## src/rtl/tx_r2m_pkg.sv

```systemverilog
// tx_r2m_pkg
// Shared definitions for the router-to-MAC packet bridge:
//   - r2m_state_t : packet FSM state encoding
//   - sop_pos()   : bit index of SOP inside a flit of the given widths
//   - eop_pos()   : bit index of EOP inside a flit of the given widths
// Flit layout: {SOP, EOP, data[DATA_W-1:0], valid[VLD_W-1:0]}.
package tx_r2m_pkg;

    typedef enum logic [1:0] {
        ST_IDLE = 2'd0,
        ST_PKT  = 2'd1,
        ST_GAP  = 2'd2
    } r2m_state_t;

    function automatic int sop_pos(input int data_w, input int vld_w);
        return data_w + vld_w + 1;
    endfunction

    function automatic int eop_pos(input int data_w, input int vld_w);
        return data_w + vld_w;
    endfunction

endpackage

```

## src/rtl/tx_r2m_fifo.sv

```systemverilog
// tx_r2m_fifo
// Skid FIFO between the router interface and the MAC output stage.
// Head word is presented combinationally on o_rdata while not empty.
// Ports:
//   clk, rst_n        clock, async active-low reset (flushes pointers)
//   i_wr, i_wdata     push request and data
//   i_rd              pop request (head consumed)
//   o_rdata           head word
//   o_full, o_empty   status flags; o_full is a flop
module tx_r2m_fifo #(
    parameter int WIDTH = 70,
    parameter int DEPTH = 4
)(
    input  logic             clk,
    input  logic             rst_n,
    input  logic             i_wr,
    input  logic [WIDTH-1:0] i_wdata,
    input  logic             i_rd,
    output logic [WIDTH-1:0] o_rdata,
    output logic             o_full,
    output logic             o_empty
);
    localparam int AW = $clog2(DEPTH);
    localparam logic [AW:0] FULL_CNT = (AW+1)'(DEPTH);

    logic [WIDTH-1:0] r_mem [DEPTH];
    logic [AW-1:0]    r_wptr;
    logic [AW-1:0]    r_rptr;
    logic [AW:0]      r_count;
    logic             r_full;
    logic [AW:0]      w_count_nxt;
    logic             w_wr;
    logic             w_rd;

    // A push while full is legal when the head leaves on the same edge.
    assign w_wr = i_wr && (!r_full || i_rd);
    assign w_rd = i_rd && (r_count != '0);

    always_comb begin
        w_count_nxt = r_count;
        if (w_wr && !w_rd) begin
            w_count_nxt = r_count + 1'b1;
        end else if (!w_wr && w_rd) begin
            w_count_nxt = r_count - 1'b1;
        end
    end

    // Full is held high during reset so the upstream ack stays low until
    // the first clock edge after release.
    always_ff @(posedge clk or negedge rst_n) begin
        if (!rst_n) begin
            r_wptr  <= '0;
            r_rptr  <= '0;
            r_count <= '0;
            r_full  <= 1'b1;
        end else begin
            if (w_wr) r_wptr <= r_wptr + 1'b1;
            if (w_rd) r_rptr <= r_rptr + 1'b1;
            r_count <= w_count_nxt;
            r_full  <= (w_count_nxt == FULL_CNT);
        end
    end

    always_ff @(posedge clk) begin
        if (w_wr) r_mem[r_wptr] <= i_wdata;
    end

    assign o_rdata = r_mem[r_rptr];
    assign o_full  = r_full;
    assign o_empty = (r_count == '0);

endmodule

```

## src/rtl/tx_router2mac_pkt.sv

```systemverilog
// tx_router2mac_pkt
// Bridges router flits to a MAC word interface: skid FIFO, packet FSM,
// registered output stage, inter-packet gap insertion and protocol checks.
// Optional feature macro: TX_R2M_PKT_CNT_EN (enables the packet counter;
// without it pkt_cnt is tied to zero).
// Ports:
//   clk, rst_n            clock, async active-low reset
//   data_router, val, ack flit input handshake (ack is a flop)
//   data_mac, valid_mac   MAC data and byte-valid count
//   sop_mac, eop_mac      packet delimiters
//   mac_val, mac_rdy      MAC output handshake
//   err                   one-cycle protocol error pulse
//   pkt_cnt               completed packet count
//
// state   | meaning
// IDLE    | waiting for a SOP flit; non-SOP heads are dropped with err
// PKT     | forwarding body flits until EOP
// GAP     | EOP issued; after it is accepted, hold mac_val low IPG cycles
module tx_router2mac_pkt
    import tx_r2m_pkg::*;
#(
    parameter int DATA_W = 64,
    parameter int VLD_W  = 4,
    parameter int DEPTH  = 4,
    parameter int IPG    = 3,
    localparam int FLIT_W = DATA_W + VLD_W + 2
)(
    input  logic              clk,
    input  logic              rst_n,
    input  logic [FLIT_W-1:0] data_router,
    input  logic              val,
    output logic              ack,
    output logic [DATA_W-1:0] data_mac,
    output logic [VLD_W-1:0]  valid_mac,
    output logic              sop_mac,
    output logic              eop_mac,
    output logic              mac_val,
    input  logic              mac_rdy,
    output logic              err,
    output logic [31:0]       pkt_cnt
);
    localparam int SOP_B = sop_pos(DATA_W, VLD_W);
    localparam int EOP_B = eop_pos(DATA_W, VLD_W);
    localparam logic [3:0] GAP_LOAD = (IPG > 0) ? 4'(IPG - 1) : 4'd0;
    localparam r2m_state_t ST_AFTER_EOP = (IPG > 0) ? ST_GAP : ST_IDLE;

    logic [FLIT_W-1:0] w_head;
    logic              w_full;
    logic              w_empty;
    logic              w_push;
    logic              w_pop;
    logic              w_free;
    logic              w_take;
    logic              w_start;
    logic              w_h_sop;
    logic              w_h_eop;
    logic [DATA_W-1:0] w_h_data;
    logic [VLD_W-1:0]  w_h_vld;

    r2m_state_t        r_state;
    logic [3:0]        r_gap;
    logic [DATA_W-1:0] r_data;
    logic [VLD_W-1:0]  r_vld;
    logic              r_sop;
    logic              r_eop;
    logic              r_mac_val;
    logic              r_err;

    assign ack    = !w_full;
    assign w_push = val && ack;

    tx_r2m_fifo #(
        .WIDTH (FLIT_W),
        .DEPTH (DEPTH)
    ) u_fifo (
        .clk     (clk),
        .rst_n   (rst_n),
        .i_wr    (w_push),
        .i_wdata (data_router),
        .i_rd    (w_pop),
        .o_rdata (w_head),
        .o_full  (w_full),
        .o_empty (w_empty)
    );

    assign w_h_sop  = w_head[SOP_B];
    assign w_h_eop  = w_head[EOP_B];
    assign w_h_data = w_head[VLD_W +: DATA_W];
    assign w_h_vld  = w_head[VLD_W-1:0];

    assign w_free = !r_mac_val || mac_rdy;
    assign w_take = r_mac_val && mac_rdy;
    // The last gap cycle behaves as IDLE so the next SOP can load on the
    // edge that ends the gap, giving exactly IPG empty cycles.
    assign w_start = (r_state == ST_IDLE) ||
                     ((r_state == ST_GAP) && !r_mac_val && (r_gap == 4'd0));
    assign w_pop   = !w_empty && w_free && (w_start || (r_state == ST_PKT));

    always_ff @(posedge clk or negedge rst_n) begin
        if (!rst_n) begin
            r_state   <= ST_IDLE;
            r_gap     <= 4'd0;
            r_data    <= '0;
            r_vld     <= '0;
            r_sop     <= 1'b0;
            r_eop     <= 1'b0;
            r_mac_val <= 1'b0;
            r_err     <= 1'b0;
        end else begin
            r_err <= 1'b0;

            // Consumed word leaves the stage; zeroed fields keep the
            // outputs clean while mac_val is low.
            if (w_take) begin
                r_mac_val <= 1'b0;
                r_data    <= '0;
                r_vld     <= '0;
                r_sop     <= 1'b0;
                r_eop     <= 1'b0;
            end

            if (w_pop) begin
                if (r_state == ST_PKT) begin
                    r_mac_val <= 1'b1;
                    r_data    <= w_h_data;
                    r_vld     <= w_h_vld;
                    r_sop     <= 1'b0;
                    r_eop     <= w_h_eop;
                    r_err     <= w_h_sop;
                    if (w_h_eop) r_state <= ST_AFTER_EOP;
                end else if (w_h_sop) begin
                    r_mac_val <= 1'b1;
                    r_data    <= w_h_data;
                    r_vld     <= w_h_vld;
                    r_sop     <= 1'b1;
                    r_eop     <= w_h_eop;
                    r_state   <= w_h_eop ? ST_AFTER_EOP : ST_PKT;
                end else begin
                    r_err   <= 1'b1;
                    r_state <= ST_IDLE;
                end
            end else if (w_start && (r_state == ST_GAP)) begin
                r_state <= ST_IDLE;
            end

            // Gap down-counter: loaded when the EOP word is accepted.
            if (r_state == ST_GAP) begin
                if (w_take) begin
                    r_gap <= GAP_LOAD;
                end else if (!r_mac_val && (r_gap != 4'd0)) begin
                    r_gap <= r_gap - 4'd1;
                end
            end
        end
    end

    assign data_mac  = r_data;
    assign valid_mac = r_vld;
    assign sop_mac   = r_sop;
    assign eop_mac   = r_eop;
    assign mac_val   = r_mac_val;
    assign err       = r_err;

`ifdef TX_R2M_PKT_CNT_EN
    logic [31:0] r_pkt_cnt;

    always_ff @(posedge clk or negedge rst_n) begin
        if (!rst_n) begin
            r_pkt_cnt <= 32'd0;
        end else if (w_take && r_eop) begin
            r_pkt_cnt <= r_pkt_cnt + 32'd1;
        end
    end

    assign pkt_cnt = r_pkt_cnt;
`else
    assign pkt_cnt = 32'd0;
`endif

endmodule

```

## config.mk

```make
export PLATFORM = ihp-sg13g2
export DESIGN_NAME = tx_router2mac_pkt
export DESIGN_NICKNAME = d
export VERILOG_FILES = /design/src/rtl/tx_r2m_pkg.sv /design/src/rtl/tx_r2m_fifo.sv /design/src/rtl/tx_router2mac_pkt.sv
export SDC_FILE = /design/constraint.sdc
export NUM_CORES = 1
export LEC_CHECK = 0
export ABC_AREA = 1
export ABC_CLOCK_PERIOD_IN_PS = 3900
export BUFFER_PORTS_ARGS = -buffer_cell sg13g2_buf_1
export CAP_MARGIN = 15
export CORE_UTILIZATION = 45
export DETAILED_ROUTE_END_ITERATION = 10
export PLACE_DENSITY = 0.66
export SLEW_MARGIN = 0
export SYNTH_ARGS = -nofsm -noshare
export SYNTH_HDL_FRONTEND = slang
export SYNTH_SLANG_ARGS = --single-unit
export TNS_END_PERCENT = 5
```

## constraint.sdc

```tcl
create_clock -name clk -period 3.9 [get_ports clk]
set_input_delay 0.78 -clock clk [delete_from_list [all_inputs] [get_ports clk]]
set_output_delay 0.78 -clock clk [all_outputs]
set_load 0.005 [all_outputs]
```

==> metrics.cfg, run 1 <==
[layout]
area_growth_pct = 19.3
num-nets-final = 2386
drive_above_1_share_pct = 2.90
diodes = 0

[sta]
rsz0062_at_grt = no
tns_ns = 0
clock_skew_ns = 0.0130
max_slew_margin_pct = 76.6
fmax_mhz = 465
period_minus_slack_ns = 2.15
fin_crit_sh_pct = 55.1
drv_fanout = 0
finalHoldViolCount = 0
setup_viol = 0
drv_slew = 0
worst_pin_slew_ns = 0.588

[detailed_routing]
drt_iter0_drc = 534
first_pass_iters = 4
wl_per_cell_um = 24.0
drc = 0
vias_per_cell = 5.49
vias = 12700
routed_wl_um = 55500
ant_nets = 0

[clock_tree]
cts_buffer_depth = 3
postCtsHoldBufs = 0
cts_setup_buffers = 0
cts_root_buf = buf_8
insertion_delay_ns = 0.33
cts.sinks = 366
ctsResizeCount = 0
cts_buffers = 55
h-tree-depth = 3
clkSlewWorstSetupHoldPaths_ns = 0.03
tritoncts = built

[yosys]
synth.avg_cell_area_sq_um = 16.6
ys.flop_type = dfrbpq_1
syn-cell-area_sq_um = 29300
synth_common_cells = nand2_1, dfrbpq_1, o21ai_1
yosysMostFrequentCell = nand2_1
synth_top_area_cell = dfrbpq_1
netlist_instances = 1768
yosysTopAreaCellShare_pct = 61.1
ys_seq_elements = 366
ys_seq_area_share_pct = 61.1
synth_cell_type_count = 27
yosys-top-cells-area = dfrbpq_1, o21ai_1, nand2_1, a22oi_1, inv_1
ys_warn_count = 1

[die]
die_y_um = 290
core_area_sq_um = 64600
rows = 67
die_x_um = 290
io_pins = 179
initial_core_util_pct = 45.5
die_area_sq_um = 84300
nWellTaps = 0

[run]
max-cap-violations = 0

[worst_hold_path]
holdPathEnd = u_fifo.r_mem[1][53]
hp-start = u_fifo.r_mem[1][53]
hp-class = reg -> reg
whs_path_depth = 2

[grt]
antenna_found_initial = 0
grt-ovfl-total = 0
grt_pass1_vias = 13400
grt_pass1_wl_um = 87400
grtUsageTotal_pct = 8.56
grt_max_degree = 9

[critical_path]
reg2reg_from = u_fifo.r_rptr[0]
start_kind = input pin
cp.arrival_ns = 2.35
regToRegEndpoint = data_mac[27]
criticalPathCategory = in -> reg
r2r_cells = 12
cp_max_fo = 8
end_kind = flop
worstPathRequired_ns = 4.10
reg2reg_setup_slack_ns = 1.84

[status]
outcome = finished, final reports clean

[power_and_ir_drop]
p_total_w = 0.0144
p_leak_nw = 2020
peakVddDrop_uv = 6190
powerDensity_nw_per_um2 = 412

[place]
portBuffers = 146
dp_hpwl_um = 43200
gp_congestion = 0.501

==> cell type report <==
type	count	area, sq um
tie cells	312	2260
multi-input cells	1030	8850
inverters	218	1190
fillers	3611	29500
clock buffers	57	2390
clock inverters	1	7.26
flip-flops and latches	366	17900
repair buffers	329	2390
==> layer usage <==
metal	global-route usage, %	vias up	wire length (um)
Metal1	-	6815	-
Metal5	0	-	0
Metal4	0.112	0	827
Metal2	21.0	5716	30100
Metal3	13.8	158	24600
==> worst max path at each step <==
stage / cells after the start / slack [ns] / from / to
CTS: 8 / 1.73 / val / u_fifo.r_mem[2][31]
global placement: 8 / 1.54 / val / u_fifo.r_mem[2][19]
global route: 8 / 1.56 / val / u_fifo.r_mem[2][36]
finish: 8 / 1.75 / val / u_fifo.r_mem[2][31]
floorplan: 7 / 2.29 / val / u_fifo.r_mem[0][0]
detailed placement: 8 / 1.39 / val / u_fifo.r_mem[2][36]
==> logic make-up after synthesis <==
| group | synth area share [%] |
|---|---|
| buf+inv | 8.70 |
| xor+xnor | 0.297 |
| other cells | 0.0495 |
| compound gates | 16.4 |
| flops | 61.1 |
| simple gates | 13.5 |
==> cell usage in the layout, fill, tap and decap left out, types with 32 or more instances in the layout <==
cell type | netlist | layout
a21oi_1 | 34 | 34
a22oi_1 | 115 | 115
buf_1 | 130 | 327
buf_16 | 0 | 48
dfrbpq_1 | 366 | 366
inv_1 | 216 | 216
nand2_1 | 414 | 414
nand3_1 | 36 | 36
nor2_1 | 43 | 43
o21ai_1 | 338 | 338
tiehi | 1 | 280
tielo | 1 | 32
==> where the power goes <==
group	internal (W)	switching (W)
registers	0.00744	0.000497
logic	0.00122	0.00225
clock network	0.00195	0.00107
total	0.0106	0.00382
==> worst max-delay path, stage by stage <==
cell	delay [ns]
buf_1	0.05
nand2_1	0.16
nor3_1	0.51
buf_1	0.31
buf_1	0.20
buf_1	0.19
nor2_1	0.07
a21oi_1	0.07
==> registers in the layout, indices dropped and copies added, names as in the netlist <==
name / cells
u_fifo.r_rptr: 2
u_fifo.r_wptr: 2
u_fifo.r_count: 3
valid_mac: 4
eop_mac: 1
data_mac: 64
err: 1
r_state: 2
sop_mac: 1
r_gap: 4
u_fifo.r_mem: 280
mac_val: 1
u_fifo.o_full: 1
==> per-stage QoR <==
step	util, %	instances	area (sq um)	hold WS (ns)	setup slack, ns
after floorplan	-	2078	31600	0.266	2.29
final	54.3	2313	35000	0.286	1.75
after CTS	54.3	2313	35000	0.289	1.73
after global placement	50.5	2255	32600	0.277	1.54
after detailed placement	50.5	2255	32600	0.281	1.39
after global routing	54.3	2313	35000	0.297	1.56
Power figures use the tool's default switching activity.
==> inputs of run 2 (changes only) <==
--- a/config.mk
+++ b/config.mk
@@ -6,12 +6,12 @@
 export NUM_CORES = 1
 export LEC_CHECK = 0
 export ABC_AREA = 1
-export ABC_CLOCK_PERIOD_IN_PS = 3900
+export ABC_CLOCK_PERIOD_IN_PS = 1770
 export BUFFER_PORTS_ARGS = -buffer_cell sg13g2_buf_1
 export CAP_MARGIN = 15
 export CORE_UTILIZATION = 45
 export DETAILED_ROUTE_END_ITERATION = 10
-export PLACE_DENSITY = 0.66
+export PLACE_DENSITY = 0.68
 export SLEW_MARGIN = 0
 export SYNTH_ARGS = -nofsm -noshare
 export SYNTH_HDL_FRONTEND = slang
==> constraint.sdc (replaced) <==
create_clock -name clk -period 1.77 [get_ports clk]
set_input_delay 0.354 -clock clk [delete_from_list [all_inputs] [get_ports clk]]
set_output_delay 0.354 -clock clk [all_outputs]
set_load 0.005 [all_outputs]
==> run 2 against run 1 <==
Clock power rose by 120%. Die area unchanged. Sequential cell count did not move. Combinational power up 140%. Design area grew 1.7%. Via count rose by 2.7%. Critical path type is now reg -> reg. Worst hold slack lost 0.083 ns. Global-route usage grew 0.16 points. Count of clock-buffer cells in the layout is the same.
==> metrics.cfg, run 2 (synthesis gave the netlist of run 1 again) <==
[layout]
final_cell_mix = nand2_1, dfrbpq_1, o21ai_1
fill_cells = 3530  ; -2.2%
regMostFlops = u_fifo.r_mem
area_growth_pct = 21.4
diodes = 0  ; unchanged
instances_no_fill = 2355  ; +1.8%
drive_above_1_share_pct = 4.71  ; +1.8 points
num-nets-final = 2428  ; +1.8%
largest_reg_flops = 280  ; unchanged
layout_commonest_cell = nand2_1
final_area_sq_um = 35600  ; +1.7%

[grt]
grt_pass1_wl_um = 89000  ; +1.9%
grt_pass1_vias = 13300  ; -0.31%
grt_max_degree = 9  ; unchanged
grt-ovfl-total = 0  ; unchanged
grtUsageTotal_pct = 8.72  ; +0.16 points
antenna_found_initial = 0  ; unchanged

[power_and_ir_drop]
internal-power_w = 0.0238  ; +120%
pwr-share-comb_pct = 25.3  ; +1.3 points
clockPowerShare_pct = 20.5  ; -0.4 points
seqPwrFrac_pct = 54.2  ; -0.8 points
peakVddDrop_uv = 20300  ; +230%
p_leak_nw = 2000  ; -1.0%
powerDensity_nw_per_um2 = 907  ; +120%
p_sw_share_pct = 26.3  ; -0.11 points
p_switching_w = 0.00851  ; +120%

[clock_tree]
cts.sinks = 366  ; unchanged
cts_buffers = 55  ; unchanged
cts_buffer_depth = 3  ; unchanged
tritoncts = built
cts_root_buf = buf_8
h-tree-depth = 3  ; unchanged
clkSlewWorstSetupHoldPaths_ns = 0.03  ; about the same
insertion_delay_ns = 0.33  ; about the same
postCtsHoldBufs = 0  ; unchanged

[detailed_routing]
metal2Wirelength_um = 31400  ; +4.4%
vias = 13000  ; +2.7%
wl_per_cell_um = 24.0  ; +0.17%
dr.max_layer_used = Metal4
drc = 0  ; unchanged
routed_wl_um = 56600  ; +2.0%
wl_metal3_um = 24000  ; -2.6%
drt_iter0_drc = 725  ; +36%
vias_per_cell = 5.53  ; +0.87%
ant_nets = 0  ; unchanged
first_pass_iters = 4  ; unchanged
route.metal4.wl_um = 1260  ; +52%

[sta]
whs_ns = 0.204  ; -0.0827 ns
setup_viol = 0  ; unchanged
max_slew_margin_pct = 85.3  ; +8.8 points
drv_slew = 0  ; unchanged
rsz0062_at_grt = no
period_minus_slack_ns = 1.61
worst_pin_slew_ns = 0.367  ; -0.220 ns
fmax_mhz = 620
tns_ns = 0  ; unchanged
clock_skew_ns = 0.0121  ; -0.000896 ns
fin_crit_sh_pct = 91.2
finalHoldViolCount = 0  ; unchanged
finalWorstSetupSlack_ns = 0.156  ; -1.59 ns
drv_fanout = 0  ; unchanged

[place]
dp_hpwl_um = 43800  ; +1.3%
place_ws_ns = 0.0907  ; -1.30 ns
dp.cells = 2295  ; +1.8%
portBuffers = 146  ; unchanged
place_area_sq_um = 33200  ; +1.8%
gp_congestion = 0.487  ; -2.8%

[critical_path]
end_kind = flop
cp.arrival_ns = 1.80  ; -0.55 ns
cp_max_fo = 8  ; unchanged
worstPathRequired_ns = 1.96  ; -2.14 ns
criticalPathCategory = reg -> reg
start_kind = flop

[run]
max-cap-violations = 0  ; unchanged

[die]
initial_core_util_pct = 45.5  ; unchanged
die_y_um = 290  ; unchanged
die_area_sq_um = 84300  ; unchanged
die_x_um = 290  ; unchanged
core_area_sq_um = 64600  ; unchanged
io_pins = 179  ; unchanged
nWellTaps = 0  ; unchanged
rows = 67  ; unchanged

[status]
outcome = finished, final reports clean

[worst_hold_path]
hp-class = in -> reg

==> run 2: changes by cell type in the layout (fill, tap and decap cells not counted), sizes merged <==
cell  previous run  this run
buf            386       428
==> run 2: through the flow <==
stage | total power, W | util [%]
final | 0.0323 | 55.2
after global routing | 0.0340 | 55.2
after CTS | 0.0324 | 55.2
after detailed placement | 0.0257 | 51.4
after global placement | 0.0254 | 51.4
after floorplan | 0.0229 | -
==> run 2: worst paths after layout <==
kind / cells after the start / slack [ns] / startpoint / endpoint
max: 13 / 0.16 / u_fifo.r_rptr[0] / data_mac[39]
min: 3 / 0.20 / data_router[21] / u_fifo.r_mem[2][21]
max reg2reg: 13 / 0.16 / u_fifo.r_rptr[0] / data_mac[39]
min reg2reg: 2 / 0.29 / u_fifo.r_mem[0][40] / u_fifo.r_mem[0][40]
max in group asynchronous: 3 / 0.92 / rst_n / data_mac[15]
min in group asynchronous: 2 / 0.42 / rst_n / data_mac[49]
==> run 2: power groups by stage <==
| stage | logic (W) | clock network (W) | registers, W |
|---|---|---|---|
| floorplan | 0.00563 | 0 | 0.0173 |
| global placement | 0.00790 | 0 | 0.0175 |
| detailed placement | 0.00815 | 0 | 0.0176 |
| CTS | 0.00823 | 0.00667 | 0.0175 |
| global route | 0.00932 | 0.00696 | 0.0178 |
| finish | 0.00818 | 0.00661 | 0.0175 |
==> run 2: cell type report <==
class | instances | area [sq um] | area share [%]
flip-flops and latches | 366 | 17900 | 50.3
clock buffers | 57 | 2390 | 6.71
repair buffers | 371 | 2990 | 8.39
tie cells | 312 | 2260 | 6.36
clock inverters | 1 | 7.26 | 0.0204
inverters | 218 | 1190 | 3.34
multi-input cells | 1030 | 8860 | 24.9
==> run 2: timing repair <==
action,CTS,global route
resized for setup,0,2
setup buffers,0,2
endpoints found under the setup margin,0,12
==> run 2: routing by layer <==
metal	track usage, %	vias to the layer above
Metal1	-	6912
Metal4	0.0813	0
Metal2	22.2	5925
Metal5	0	-
Metal3	13.5	195
==> run 2: critical path, stage by stage (launching register included) <==
cell	delay [ns]
dfrbpq_1	0.25
nor2_1	0.09
nand2_1	0.05
o21ai_1	0.07
nor3_2	0.15
nand3_1	0.21
nand2_2	0.11
buf_8	0.12
buf_8	0.09
buf_8	0.06
buf_2	0.09
buf_1	0.08
nand3_1	0.06
o21ai_1	0.05
